--- src/rtl/bht_predictor_pkg.sv ---
// Shared branch-prediction constants: 2-bit counter encodings and BHT defaults.
// The BTB uses the same PC index slice, so it imports BHT_INDEX_W from here.
package bht_predictor_pkg;

    localparam logic [1:0] CNT_SN = 2'b00;
    localparam logic [1:0] CNT_WN = 2'b01;
    localparam logic [1:0] CNT_WT = 2'b10;
    localparam logic [1:0] CNT_ST = 2'b11;

    localparam int         BHT_INDEX_W  = 6;
    localparam logic [1:0] BHT_CNT_INIT = CNT_WN;

endpackage

--- src/rtl/bht_predictor_if.sv ---
// IF-stage lookup and EX-stage resolve signals between the pipeline and the BHT.
interface bht_predictor_if;

    logic [31:0] if_pc;
    logic        pred_taken;
    logic        ex_br;
    logic        ex_valid;
    logic [31:0] ex_pc;
    logic        ex_taken;
    logic        ex_pred_taken;
    logic        mispredict;

    modport master (
        output if_pc, ex_br, ex_valid, ex_pc, ex_taken, ex_pred_taken,
        input  pred_taken, mispredict
    );

    modport slave (
        input  if_pc, ex_br, ex_valid, ex_pc, ex_taken, ex_pred_taken,
        output pred_taken, mispredict
    );

endinterface

--- src/rtl/bht_predictor_sat_counter2.sv ---
// Next-state function of a 2-bit saturating direction counter.
module sat_counter2
    import bht_predictor_pkg::*;
(
    input  logic [1:0] cur,
    input  logic       taken,
    output logic [1:0] nxt
);

    always_comb begin
        nxt = cur;
        if (taken) begin
            if (cur != CNT_ST) nxt = cur + 2'd1;
        end else begin
            if (cur != CNT_SN) nxt = cur - 2'd1;
        end
    end

endmodule

--- src/rtl/bht_predictor.sv ---
// Branch History Table: combinational IF-stage prediction, EX-stage training,
// mispredict flag and saturating branch/miss statistics.
module bht_predictor
    import bht_predictor_pkg::*;
#(
    parameter int         INDEX_W  = BHT_INDEX_W,
    parameter logic [1:0] CNT_INIT = BHT_CNT_INIT,
    parameter int         STAT_W   = 32
) (
    input  logic              clk,
    input  logic              rst_n,
    bht_predictor_if.slave    bus,
    input  logic              clr_stats,
    output logic [STAT_W-1:0] br_cnt,
    output logic [STAT_W-1:0] miss_cnt
);

    localparam int ENTRIES = 1 << INDEX_W;

    // Register array rather than RAM so every entry resets asynchronously.
    logic [1:0]         tbl [ENTRIES];
    logic [INDEX_W-1:0] idx_if;
    logic [INDEX_W-1:0] idx_ex;
    logic [1:0]         cur_ex;
    logic [1:0]         nxt_ex;
    logic               upd;
    logic               unused_pc_bits;

    assign idx_if = bus.if_pc[INDEX_W+1:2];
    assign idx_ex = bus.ex_pc[INDEX_W+1:2];
    assign unused_pc_bits = ^{bus.if_pc[31:INDEX_W+2], bus.if_pc[1:0],
                              bus.ex_pc[31:INDEX_W+2], bus.ex_pc[1:0]};

    // No write-to-read bypass: a same-index update shows up the cycle after.
    assign bus.pred_taken = tbl[idx_if][1];

    assign upd            = bus.ex_br & bus.ex_valid;
    assign bus.mispredict = upd & (bus.ex_taken ^ bus.ex_pred_taken);
    assign cur_ex         = tbl[idx_ex];

    sat_counter2 u_sat_counter2 (
        .cur   (cur_ex),
        .taken (bus.ex_taken),
        .nxt   (nxt_ex)
    );

    always_ff @(posedge clk or negedge rst_n) begin
        if (!rst_n) begin
            for (int i = 0; i < ENTRIES; i++) tbl[i] <= CNT_INIT;
        end else if (upd) begin
            tbl[idx_ex] <= nxt_ex;
        end
    end

    // Clear wins over a same-cycle update; both counters stick at all-ones.
    always_ff @(posedge clk or negedge rst_n) begin
        if (!rst_n) begin
            br_cnt   <= '0;
            miss_cnt <= '0;
        end else if (clr_stats) begin
            br_cnt   <= '0;
            miss_cnt <= '0;
        end else if (upd) begin
            if (~&br_cnt) br_cnt <= br_cnt + STAT_W'(1);
            if (bus.mispredict && ~&miss_cnt) miss_cnt <= miss_cnt + STAT_W'(1);
        end
    end

endmodule

--- src/flat_wrapper.sv ---
// flat-port wrapper written by rule: the top's interface ports become plain ports
module bht_predictor_flat import bht_predictor_pkg::*;
#(
    parameter int         INDEX_W  = BHT_INDEX_W,
    parameter logic [1:0] CNT_INIT = BHT_CNT_INIT,
    parameter int         STAT_W   = 32
)
  (clk, rst_n, clr_stats, br_cnt, miss_cnt, bus_if_pc, bus_ex_br, bus_ex_valid, bus_ex_pc, bus_ex_taken, bus_ex_pred_taken, bus_pred_taken, bus_mispredict);
  bht_predictor_if bus_i ();
  input  logic clk;
  input  logic rst_n;
  input  logic clr_stats;
  output logic [STAT_W-1:0] br_cnt;
  output logic [STAT_W-1:0] miss_cnt;
  input wire logic [$bits(bus_i.if_pc)-1:0] bus_if_pc;
  input wire logic [$bits(bus_i.ex_br)-1:0] bus_ex_br;
  input wire logic [$bits(bus_i.ex_valid)-1:0] bus_ex_valid;
  input wire logic [$bits(bus_i.ex_pc)-1:0] bus_ex_pc;
  input wire logic [$bits(bus_i.ex_taken)-1:0] bus_ex_taken;
  input wire logic [$bits(bus_i.ex_pred_taken)-1:0] bus_ex_pred_taken;
  output wire logic [$bits(bus_i.pred_taken)-1:0] bus_pred_taken;
  output wire logic [$bits(bus_i.mispredict)-1:0] bus_mispredict;
  assign bus_i.if_pc = bus_if_pc;
  assign bus_i.ex_br = bus_ex_br;
  assign bus_i.ex_valid = bus_ex_valid;
  assign bus_i.ex_pc = bus_ex_pc;
  assign bus_i.ex_taken = bus_ex_taken;
  assign bus_i.ex_pred_taken = bus_ex_pred_taken;
  assign bus_pred_taken = bus_i.pred_taken;
  assign bus_mispredict = bus_i.mispredict;
  bht_predictor #(.INDEX_W(INDEX_W), .CNT_INIT(CNT_INIT), .STAT_W(STAT_W)) u_core (.clk(clk), .rst_n(rst_n), .bus(bus_i), .clr_stats(clr_stats), .br_cnt(br_cnt), .miss_cnt(miss_cnt));
endmodule
--- config.mk ---
export PLATFORM = ihp-sg13g2
export DESIGN_NAME = bht_predictor_flat
export DESIGN_NICKNAME = d
export VERILOG_FILES = /design/src/rtl/bht_predictor_pkg.sv /design/src/rtl/bht_predictor_if.sv /design/src/rtl/bht_predictor_sat_counter2.sv /design/src/rtl/bht_predictor.sv /design/src/flat_wrapper.sv
export SDC_FILE = /design/constraint.sdc
export NUM_CORES = 1
export LEC_CHECK = 0
export ABC_AREA = 1
export BUFFER_PORTS_ARGS = -buffer_cell sg13g2_buf_2
export CAP_MARGIN = 10
export CORE_AREA = 18 18 217 220
export DETAILED_ROUTE_END_ITERATION = 8
export DIE_AREA = 0 0 235 238
export PLACE_DENSITY = 0.66
export SLEW_MARGIN = 20
export SYNTH_ARGS = -nofsm -noshare
export SYNTH_HDL_FRONTEND = slang
export SYNTH_SLANG_ARGS = --single-unit
--- constraint.sdc ---
create_clock -name clk -period 3.8 [get_ports clk]
set_input_delay 0.57 -clock clk [delete_from_list [all_inputs] [get_ports clk]]
set_output_delay 0.57 -clock clk [all_outputs]
set_load 0.03 [all_outputs]
==> results of run 1 <==
synthesized netlist by cell type, types with 15 or more instances:
cell type	instances	area share (%)
sg13g2_nand2_1	334	13
sg13g2_dfrbpq_1	192	50
sg13g2_o21ai_1	143	6.9
sg13g2_nor2_1	131	5.1
sg13g2_inv_1	96	2.8
sg13g2_nand3_1	77	3.7
sg13g2_buf_1	59	2.3
sg13g2_a21oi_1	46	2.2
sg13g2_nor3_1	43	2.1
sg13g2_a22oi_1	42	2.4
sg13g2_nand4_1	32	1.9
sg13g2_nand2_2	25	1.4
sg13g2_nor4_1	17	0.98
sg13g2_and2_1	15	0.72
cells by family after synthesis:
logic type                count (synthesis)  synth area share, %
AOI/OAI and AO/OA                       237                 12.0
xor gates and xnor gates                 10                0.772
buffers and inverters                   165                 5.82
DFF                                     192                 50.0
muxes                                     6                0.579
and+or+nand+nor                         707                 30.8
layout by cell type (no fill, tap or decap), types with 15 or more instances in the layout:
master / netlist / routed
sg13g2_nor4_1: 17 / 17
sg13g2_nor3_1: 43 / 43
sg13g2_buf_8: 3 / 33
sg13g2_nand4_1: 32 / 32
sg13g2_buf_1: 59 / 128
sg13g2_nor2_1: 131 / 131
sg13g2_o21ai_1: 143 / 143
sg13g2_a21oi_1: 46 / 46
sg13g2_buf_16: 0 / 16
sg13g2_nand3_1: 77 / 77
sg13g2_nand2_2: 25 / 25
sg13g2_buf_2: 4 / 86
sg13g2_and2_1: 15 / 15
sg13g2_inv_1: 96 / 96
sg13g2_nand2_1: 334 / 334
sg13g2_dfrbpq_1: 192 / 192
sg13g2_a22oi_1: 42 / 42
through the flow:
stage / hold slack, ps / total power [mW] / std cells / worst slack [ps] / cell area, µm²
after floorplan: 266 / 3.14 / 1317 / 978 / 18800
after global placement: 278 / 3.27 / 1457 / 393 / 19900
after detailed placement: 282 / 3.28 / 1457 / 228 / 19900
after CTS: 291 / 5.14 / 1506 / 189 / 21400
after global routing: 301 / 5.27 / 1513 / 51.0 / 21500
final: 289 / 5.13 / 1513 / 406 / 21500
sequential cells by signal (all words and copies together), names as in the netlist:
| register | count |
|---|---|
| u_core.tbl | 128 |
| u_core.br_cnt | 32 |
| u_core.miss_cnt | 32 |
routing by layer:
| metal | wire [µm] | GRT usage, % | vias up |
|---|---|---|---|
| Metal1 | - | - | 4943 |
| Metal2 | 20300 | 22.9 | 4512 |
| Metal3 | 20000 | 16.7 | 275 |
| Metal4 | 1730 | 0.359 | 6 |
| Metal5 | 61 | 0 | - |
final timing paths:
kind                            cells after the start           endpoint  slack, ps              from
worst max-delay path                               22  u_core.br_cnt[10]        410  u_core.br_cnt[0]
worst min-delay path                                2     u_core.tbl[74]        290    u_core.tbl[74]
worst max register to register                     22  u_core.br_cnt[10]        410  u_core.br_cnt[0]
worst min register to register                      2     u_core.tbl[74]        290    u_core.tbl[74]
max in group asynchronous                           5   u_core.br_cnt[0]       2290             rst_n
min in group asynchronous                           1     u_core.tbl[67]        470             rst_n
cell type report:
cell class,instances,share of cell area [%]
clock buffer,49,7.01
inverter,97,2.47
multi-input combinational,960,38.7
sequential,192,43.8
timing repair buffer,215,8.03
power by group through the flow:
| stage | logic (mW) | clock network [mW] | registers (mW) |
|---|---|---|---|
| 2_1_floorplan | 0.184 | 0 | 2.96 |
| 3_3_place_gp | 0.296 | 0 | 2.97 |
| 3_5_place_dp | 0.303 | 0 | 2.98 |
| 4_1_cts | 0.303 | 1.88 | 2.95 |
| 5_1_grt | 0.342 | 1.97 | 2.96 |
| 6_report | 0.306 | 1.87 | 2.95 |
worst min-delay path, delay by kind of cell (launching register included):
family,cells,cell delay (ps)
and+or+nand+nor,1,40
AOI/OAI and AO/OA,1,40
DFF,1,170
==> results by stage, run 1 <==
Synthesis:
- The register area share after synthesis is about half.
- The prevailing post-synth register cell is sg13g2_dfrbpq_1.
- The cell area that synthesis handed to floorplanning was 0.0188 mm².
- The synthesized net count is roughly 1,400.
- The Yosys warning count is 1.
- In this run, synthesis produced a sequential element count of about 190.
- Synthesis instantiated 28 different standard cells from the library.
- Synthesis produced ~1,300 cells.
- A synthesized cell averages ~14 µm².

Job:
- The max-cap violation count is 0.

GRT:
- The total overflow left after global routing is 0.
- The initial antenna violation count was 0.
- The wire length of the first global-routing pass is 64.9 mm.
- The pin count of the biggest net entering global routing is 17.
- The number of global-route vias before repair is 9,459.
- The overall global routing resource usage is roughly a tenth.

Floorplanning:
- The floorplan step defined a die boundary enclosing 0.0559 mm².
- Once the floorplan was initialized, standard cells occupied a little under half of the core.
- The number of top-level design ports is ~140.
- The total core area is between 0.03 and 0.04 mm².
- The horizontal extent of the die is around 240 µm.
- From bottom edge to top edge, the die measures ~240 µm.
- The tapcell count is 0.
- The floorplan has between 50 and 60 rows.

Layout:
- The diode insertion count for antenna repair is 0.
- The number of fillers in the final layout is 2,272.
- Cells fill 53.9% of the core in the end.
- The total area of sequential cells is about 0.0094 mm².
- The fraction of final layout cells sized beyond drive strength 1 is roughly 12%.
- The area growth from synthesis to layout is 14.2%.
- In the final layout, the multi-input gates occupy 0.00830 mm².
- The final-stage net count is 1,586.

Setup path:
- The maximum single-stage delay on the critical path is 230 ps.
- The slowest stage of the critical path belongs to the cell sg13g2_dfrbpq_1.
- STA puts the critical path data required time at 4040 ps.
- The cell family contributing the most delay on the critical path is simple AND/OR/NAND/NOR gates.
- The critical setup path kind is reg2reg.
- Together, buffers and inverters on the worst path number 6.
- The data arrival time at the worst-slack endpoint is about 3600 ps.
- STA classifies the critical path endpoint as a register.
- Traced cell by cell, the critical path runs through nand2_2 > nor3_2 > nand4_1 > buf_2 > nor3_2 > nand4_1 > buf_4 > nor3_2 > nand4_1 > nor3_2 > nand4_1 > buf_2 > nor3_2 > nand4_1 > nor3_2 > nand4_1 > buf_1 > buf_1 > buf_1 > nand2_1 > nand2_1 > a21oi_1.
- STA classifies the critical path startpoint as a register.
- Along the worst path, the maximum fanout reaches 8.

CTS:
- The buffer depth of the longest clock path is 3.
- The number of setup buffers added after CTS is 0.
- TritonCTS built the clock tree.
- The number of H-tree levels is 5.
- The clock-pin slew on the worst setup and hold paths is ~30 ps.
- The post-CTS resize count is 0.
- The clock net in this run drives a total of 192 sinks.
- The clock tree root buffer cell is sg13g2_buf_8.
- Hold repair after CTS inserted 0 buffers.
- For the worst-skew pair, the clock arrives at the later sink with an insertion delay of between 300 and 400 ps.
- The number of buffers added by the clock tree synthesis step is 49.

STA:
- Setup repair after global routing left no endpoint under its margin.
- The setup violation total in the final timing report is 0.
- The smallest clock period supported by the final layout is computed as about 3400 ps.
- The slew at the pin with the worst max-slew slack is 703 ps.
- The total count of max-transition violations in the final report is 0.
- Dividing the final minimum period by the clock period gives approximately 89%.
- The clock arrives with ~6.6 ps of skew.
- The tightest slew margin relative to the limit is about 70%.
- The number of hold violations in the final report came to 0.
- Derived from the worst setup path, the maximum achievable clock frequency is between 0.2 and 0.3 GHz.
- The max-fanout violation count was 1.
- Setup total negative slack on the finished layout was measured at 0 ps.

Placement:
- Buffers placed on the I/O ports in this run total 84.
- The placed wire-length estimate after detailed placement is 31.0 mm.
- The final RePlAce weighted congestion is roughly 0.5.

Pwr:
- The reported net switching power is 0.887 mW.
- Per report_power, the clock group accounts for between 30% and 40% of the total.
- The power density normalized to cell area is about 240 mW/mm².
- The sequential fraction of design power is approximately 57%.
- The analysis attributes to cell leakage a power of 1250 nW.
- The combinational cell fraction of total power is under 10%.
- IR analysis of the VDD net gives a maximum drop of between 0.006 and 0.007 V.
- Net switching is 17.3% of the power.
- The internal cell power is ~4.2 mW.

Detailed routing:
- Summing over every cut layer, the via total after detailed routing is between 9,000 and 10,000.
- Summed over all layers, the routed wires come to approximately 42 mm.
- After the first detailed-routing iteration, the DRC count stood at approximately 610.
- The detailed-router iteration count before antenna repair is 5.
- In the routed design, unresolved DRC markers number 0.
- In this run the remaining antenna-violating nets after routing total 0.
- Using the TritonRoute via totals, the vias-per-cell ratio works out to 6.43.
- Dividing the detail-routed wire length by the instance count gives around 28 µm.

Run status:
- The final reports fail on fanout limit.
- The flow ran to the end, but the final reports show violations.

Min path:
- The path class of the tightest hold or removal check is reg2reg.
Power figures use the tool's default switching activity.
==> inputs of run 2 (changes only) <==
CTS_BUF_LIST = sg13g2_buf_4   (was not set)
GPL_ROUTABILITY_DRIVEN = 0   (was not set)
==> run 2 against run 1 <==
Highest routed layer unchanged; core utilization shrank 2.0 points; maximum frequency grew 0.98%; non-clock buffer count is the same; critical path depth is the same; setup slack gained 33 ps; critical path type unchanged; largest cell class unchanged; sequential cell count is the same; critical endpoint unchanged; final cell count is the same; the run still ends with fanout limit unresolved.
==> results by stage, run 2 (synthesized netlist as in run 1, its figures left out) <==
GRT:
- The first global-routing pass estimated between 60 and 70 mm of wire.
- The number of global-route vias before repair was approximately 9,400.
- The initial antenna violation count is 0.
- The aggregate global routing overflow is 0.
- Entering global routing, the biggest net connects 17 pins.
- The overall global routing resource usage is a little under 10%.

STA:
- The worst path uses 88.4% of the clock period.
- For the pin with the worst max-slew slack, the measured transition is around 700 ps.
- After layout, the minimum clock period comes to approximately 3400 ps.
- Setup repair after global routing left no endpoint under its margin.
- The max-fanout violation count is 1.
- On the final layout, the worst clock skew is 11.3 ps.
- Headroom to the max-slew limit came out at a little under three quarters.
- The setup violation total in the final timing report is 0.
- The total count of max-transition violations in the final report was 0.
- The number of hold violations in the final report is 0.
- Based on the critical path, the design can be clocked at up to just under 0.3 GHz.
- The aggregate negative setup slack is 0 ps.

Layout:
- The area growth from synthesis to layout is 9.95%.
- In the final design database the tool counted ~1,600 nets.
- In the final layout, the share of cells above drive strength 1 is between 10% and 20%.
- The flip-flop count of the largest register after layout is around 130.
- In the final layout, the registers with the most flip-flops are u_core.tbl: 128 flops, u_core.br_cnt: 32 flops, u_core.miss_cnt: 32 flops.
- In the layout the commonest cells are 334 x sg13g2_nand2_1, 192 x sg13g2_dfrbpq_1, 143 x sg13g2_o21ai_1.
- The number of fillers in the final layout is 2,339.
- The number of antenna diodes in the final layout is 0.
- The register containing the most flip-flops in the final layout is u_core.tbl.
- The leading cell type in the layout, fill and taps excluded is sg13g2_nand2_1.

CTS:
- The TritonCTS clock tree is built.
- Gates resized during post-CTS repair numbered 0.
- The number of hold buffers added after CTS is 0.
- The tree is rooted in a sg13g2_buf_4.
- The post-CTS setup buffer count is 0.
- The clock latency of the later-clocked register in the worst-skew pair is approximately 400 ps.
- The buffer depth of the longest clock path is 3.
- The TritonCTS sink count is between 150 and 200.
- The number of H-tree levels is 5.
- The number of buffers added by the clock tree synthesis step is 49.
- Clock-pin slew was measured on the worst setup and hold paths at ~50 ps.

Pwr:
- The internal power of the cells totals between 3 and 4 mW.
- The power density normalized to cell area is 203 mW/mm².
- Across the VDD grid, the largest voltage drop is about 0.0069 V.
- Net switching is about 18% of the power.
- Per report_power, the sequential group accounts for between 70% and 80% of the total.
- Summed over all cells, the static leakage comes to 1260 nW.
- The reported net switching power is between 0.7 and 0.8 mW.
- In this run, the clock network consumes 22.7% of the power.
- In this run, the combinational gates consume ~7.3% of the power.
- The total power is between 4 and 5 mW.

Floorplanning:
- The die boundary height is around 240 µm.
- The total core area is 0.0398 mm².
- After floorplanning, the core was divided into 53 placement rows.
- Once the floorplan was initialized, standard cells occupied between 40% and 50% of the core.
- The tapcell count is 0.
- 137 I/O pins were placed.
- From left edge to right edge, the die measures 235 µm.
- The die area is 0.0559 mm².

Detailed routing:
- The post-detailed-route count of antenna-violating nets is 0.
- The post-route DRC violation count is 0.
- The via count of the routed design is roughly 9,600.
- The initial DRC count is 625.
- Using the TritonRoute via totals, the vias-per-cell ratio works out to ~6.4.
- After detailed routing, the average wire length per cell comes to 27.9 µm.
- The final wirelength is around 42 mm.
- The pre-antenna-repair detailed-routing pass consisted of 5 iterations.

Run status:
- The run finished, with violations left.
- The checks that failed: fanout limit.

Placement:
- Detailed placement ended at an HPWL of 31.0 mm.
- The number of buffer cells added on primary ports is 84.

Setup path:
- The register-to-register path setup slack is approximately 440 ps.
- At the worst endpoint, the required time is between 4000 and 5000 ps.
- The most critical setup path has its startpoint at u_core.br_cnt[0].
- The origin of the critical flop-to-flop path is u_core.br_cnt[0].
- Of all nets on the critical path, the largest fanout is 8.
- The critical setup path kind is reg2reg.
- The data arrival time at the worst-slack endpoint is 3630 ps.
- The endpoint type of the worst setup path is a register.
- STA classifies the critical path startpoint as a register.

Min path:
- The worst min-delay path category is reg2reg.
- The worst hold path begins at u_core.tbl[74].

Job:
- Across the run, the number of max-cap violations was 0.
run 2: layer usage:
metal,up-vias,GRT usage [%],part of all wire (%),wire length (µm)
Metal1,4930,-,-,-
Metal2,4451,22.8,48,20300
Metal3,266,16.8,47,20000
Metal4,2,0.290,4.3,1830
Metal5,-,0,0.085,36
run 2: power groups by stage:
stage | clock, mW | combinational, mW | sequential, mW
final | 0.955 | 0.306 | 2.94
after global routing | 1.04 | 0.342 | 2.95
after CTS | 0.960 | 0.303 | 2.94
after detailed placement | 0 | 0.303 | 2.98
after global placement | 0 | 0.296 | 2.97
after floorplan | 0 | 0.184 | 2.96
run 2: layout make-up:
type	count	area [µm²]	share of cell area, %
flip-flops and latches	192	9410	45.5
clock buffers	49	711	3.44
inverters	97	530	2.56
repair buffers	215	1720	8.34
multi-input cells	960	8300	40.2
run 2: worst max-delay path: stages, from the launching register on:
cell	delay, ps
sg13g2_dfrbpq_1	240
sg13g2_nand2_2	110
sg13g2_nor3_2	150
sg13g2_nand4_1	150
sg13g2_buf_2	120
sg13g2_nor3_2	150
sg13g2_nand4_1	160
sg13g2_buf_4	110
sg13g2_nor3_2	80
sg13g2_nand4_1	200
sg13g2_nor3_2	180
sg13g2_nand4_1	160
sg13g2_buf_2	120
sg13g2_nor3_2	120
sg13g2_nand4_1	170
sg13g2_nor3_2	160
sg13g2_nand4_1	170
sg13g2_buf_1	180
sg13g2_buf_1	150
sg13g2_buf_1	170
sg13g2_nand2_1	60
sg13g2_nand2_1	50
sg13g2_a21oi_1	70
run 2: stage by stage:
stage	setup slack [ps]	hold slack, ps	utilization, %	instance area, µm²	cells
after floorplan	978	266	-	18800	1317
after global placement	393	278	50.0	19900	1457
after detailed placement	228	282	50.0	19900	1457
after CTS	197	295	51.8	20600	1506
after global routing	45.7	306	51.9	20700	1513
final	439	293	51.9	20700	1513
run 2: final timing paths:
kind                                          end  cells past startpoint
min in group asynchronous          u_core.tbl[67]                      1
worst min register to register     u_core.tbl[74]                      2
worst max-delay path            u_core.br_cnt[10]                     22
max in group asynchronous        u_core.br_cnt[1]                      5
worst max register to register  u_core.br_cnt[10]                     22
worst min-delay path               u_core.tbl[74]                      2
==> inputs of run 3 (changes only) <==
CORE_AREA = 18 18 274 277   (was 18 18 217 220)
CTS_CLUSTER_SIZE = 8   (was not set)
DIE_AREA = 0 0 292 295   (was 0 0 235 238)
PLACE_DENSITY = 0.43   (was 0.66)
clock period = 3.3 ns   (was 3.8 ns; I/O delays follow)
==> run 3 against run 2 <==
Setup slack got worse by 110 ps; maximum frequency rose by 13%; register-to-register slack got worse by 110 ps; sequential cell count did not move; die area rose by 54%; the run still ends with fanout limit unresolved; power rose by 16%; first-iteration DRC count fell by 28%; critical endpoint is now u_core.miss_cnt[1]; sequential power rose by 15%.
==> results by stage, run 3 (synthesized netlist as in run 1, its figures left out) <==
Run status:
- The run finished, with violations left.
- The checks that failed: fanout limit.

Detailed routing:
- The routed design uses 929 µm of Metal4 wire.
- The detailed-routing wirelength on Metal2 is about 24 mm.
- Before antenna repair, the detailed router went through 4 iterations.
- The post-detailed-route count of antenna-violating nets is 0.
- Using the TritonRoute via totals, the vias-per-cell ratio works out to around 6.3.
- The final wirelength is roughly 48 mm.
- The initial DRC count is 452.
- Routed signal wires occupy layers up through Metal5.
- The total length of routed Metal3 wires is between 20 and 25 mm.
- The average detailed-routed wire length per instance is 31.1 µm.
- The routed layout has approximately 9,700 vias.
- In the routed design, unresolved DRC markers number 0.

CTS:
- For this design, the CTS-stage hold fixing added 0 buffers.
- The post-CTS setup buffer count is 0.
- The buffer depth of the longest clock path is 3.
- The clock-pin slew on the worst setup and hold paths is about 50 ps.
- The post-CTS resize count is 0.
- The clock tree root buffer cell is sg13g2_buf_4.
- The TritonCTS clock tree is built.
- The clock reaches the later pin of the worst-skew pair after slightly above 400 ps.
- Clock tree synthesis inserted a total of around 50 buffers.
- The H-tree was split into 5 levels.
- The TritonCTS sink count is around 190.

Layout:
- The register with the most flip-flops in the layout has 128 of them.
- Once layout is complete, the utilization of the core stands at 31.9%.
- More flip-flops sit in one register than any other, and that register is u_core.tbl.
- The finished cells cover 0.0209 mm².
- In the final design database the tool counted 1,611 nets.
- In the layout the commonest cells are 334 x sg13g2_nand2_1, 192 x sg13g2_dfrbpq_1, 143 x sg13g2_o21ai_1.
- The area growth from synthesis to layout is 11.4%.
- The largest registers in the layout are u_core.tbl: 128 flops, u_core.br_cnt: 32 flops, u_core.miss_cnt: 32 flops.
- The fraction of final layout cells sized beyond drive strength 1 is roughly an eighth.
- The leading cell type in the layout, fill and taps excluded is sg13g2_nand2_1.
- Counting the fill cells in the layout gives around 4,400.
- The number of antenna diodes in the final layout is 0.

STA:
- The tightest slew margin relative to the limit is a little over 70%.
- The maximum operating frequency is ~0.34 GHz.
- Counting I/O delays and the setup requirement, the final critical path takes slightly below 3000 ps.
- Of the available clock period, the critical path in the final layout requires 90.1%.
- The worst hold slack is a little under 300 ps.
- The total count of max-transition violations in the final report is 0.
- At the pin with the least slew margin, the transition time is between 700 and 800 ps.
- The clock arrives with about 13 ps of skew.
- Setup repair after global routing could not meet its margin everywhere.
- Once routing completed, OpenROAD measured the worst setup slack at about 330 ps.
- Setup violations remaining at the end of the flow were counted as 0.
- The number of hold violations in the final report is 0.
- The max-fanout violation count is 1.

Setup path:
- Traced cell by cell, the critical path runs through nand2_2 > nor3_2 > nand4_1 > nor3_2 > nand4_1 > nor3_2 > nand4_1 > nor3_2 > nand4_1 > nor3_2 > nand4_1 > nor3_2 > nand4_1 > nand2_1 > inv_1 > buf_4 > nand2_1 > nand2_1.
- For flop-to-flop paths, the worst setup slack is about 330 ps.
- At the worst endpoint, the arrival time is 3250 ps.
- The endpoint of the worst register-to-register path is u_core.miss_cnt[1].
- The worst setup path is of the reg2reg kind.
- The origin of the critical flop-to-flop path is u_core.miss_cnt[0].
- The master of the slowest instance on the critical path is sg13g2_dfrbpq_1.
- STA classifies the critical path startpoint as a register.
- The number of cells on the worst reg-to-reg path is 18.
- The endpoint type of the worst setup path is a register.
- The cell family contributing the most delay on the critical path is simple AND/OR/NAND/NOR gates.
- The maximum single-stage delay on the critical path is 240 ps.
- At the worst endpoint, the required time is roughly 3600 ps.
- Together, buffers and inverters on the worst path number 2.
- In this run the worst path has a maximum fanout of 8.

GRT:
- Global routing used roughly 7.3% of the available tracks across all layers.
- The number of global-route vias before repair is 9,872.
- The initial antenna violation count is 0.
- The first global-routing pass estimated 71.6 mm of wire.
- Entering global routing, the biggest net connects 17 pins.
- Summed over all layers, the global routing overflow is 0.

Min path:
- The endpoint of the worst hold path is u_core.tbl[34].
- The hold path startpoint is u_core.tbl[34].
- The worst min-delay path category is reg2reg.
- Counting instances, the worst hold path has a depth of 2.

Pwr:
- For this design the ratio of total power to cell area is 233 mW/mm².
- The completed layout was analyzed and its total power is 4.88 mW.
- VDD sags by at most 0.00580 V.
- The leakage dissipation is ~2800 nW.

Placement:
- At the placement stage, the worst setup path has a slack of between 200 and 250 ps.
- Once placement finished, the instance area stood at a little over 0.02 mm².
- Summed over all nets, the half-perimeter wirelength after detailed placement is 35.9 mm.
- During placement, the flow inserted port buffers numbering between 80 and 90.

Floorplanning:
- The total core area is 0.0656 mm².
- The effective utilization at floorplan is 28.6%.
- The number of placement rows is 68.
- In this run the vertical extent of the chip is about 300 µm.
- Pin placement for this block handled 137 I/O pins.
- The die covers between 0.08 and 0.09 mm².
- Tap insertion was completed with 0 tapcells.
- The die is between 200 and 300 µm wide.

Job:
- The tool flagged a number of max-cap violations equal to 0.
## run 3: changes by cell type in the layout (fill, tap and decap cells not counted)
cell,previous run,this run
sg13g2_buf_1,128,135
sg13g2_buf_8,0,3
sg13g2_buf_4,50,53
sg13g2_buf_2,86,98
## run 3: how the worst max path moves through the flow
stage                       start  slack, ps  depth (start not counted)            endpoint
6_report       u_core.miss_cnt[0]        330                         18  u_core.miss_cnt[1]
2_1_floorplan    u_core.br_cnt[0]        480                         19   u_core.br_cnt[26]
4_1_cts          u_core.br_cnt[0]        220                         18   u_core.br_cnt[16]
3_3_place_gp     u_core.br_cnt[0]        290                         18   u_core.br_cnt[16]
5_1_grt        u_core.miss_cnt[0]        -10                         18  u_core.miss_cnt[1]
3_5_place_dp   u_core.miss_cnt[0]        240                         18  u_core.miss_cnt[2]
## run 3: where the power goes
group,switching [mW],total (mW),internal (mW)
sequential,0.0606,3.38,3.32
clock,0.579,1.13,0.545
combinational,0.253,0.374,0.120
total,0.893,4.88,3.99
## run 3: worst register-to-register path, stage delays in order, from the launching register on
cell             delay, ps
sg13g2_dfrbpq_1        240
sg13g2_nand2_2          90
sg13g2_nor3_2          130
sg13g2_nand4_1         200
sg13g2_nor3_2          160
sg13g2_nand4_1         190
sg13g2_nor3_2          160
sg13g2_nand4_1         220
sg13g2_nor3_2          120
sg13g2_nand4_1         180
sg13g2_nor3_2          120
sg13g2_nand4_1         160
sg13g2_nor3_2          150
sg13g2_nand4_1         160
sg13g2_nand2_1         190
sg13g2_inv_1           140
sg13g2_buf_4           130
sg13g2_nand2_1          40
sg13g2_nand2_1          50
## run 3: area by class of cell
class / count / area, µm² / share of cell area [%]
inverters: 97 / 530 / 2.53
clock buffers: 49 / 711 / 3.40
multi-input cells: 960 / 8300 / 39.6
repair buffers: 240 / 2000 / 9.54
flip-flops and latches: 192 / 9410 / 44.9
## run 3: metrics by stage
stage	setup TNS [ps]	cells
final	0	1538
after CTS	0	1533
after floorplan	0	1317
after detailed placement	0	1484
after global routing	-20.5	1538
after global placement	0	1484
## run 3: per-layer routing
metal / up-vias / GRT usage, %
Metal3: 166 / 12.8
Metal1: 4987 / -
Metal4: 4 / 0.0605
Metal5: - / 0
Metal2: 4493 / 16.9
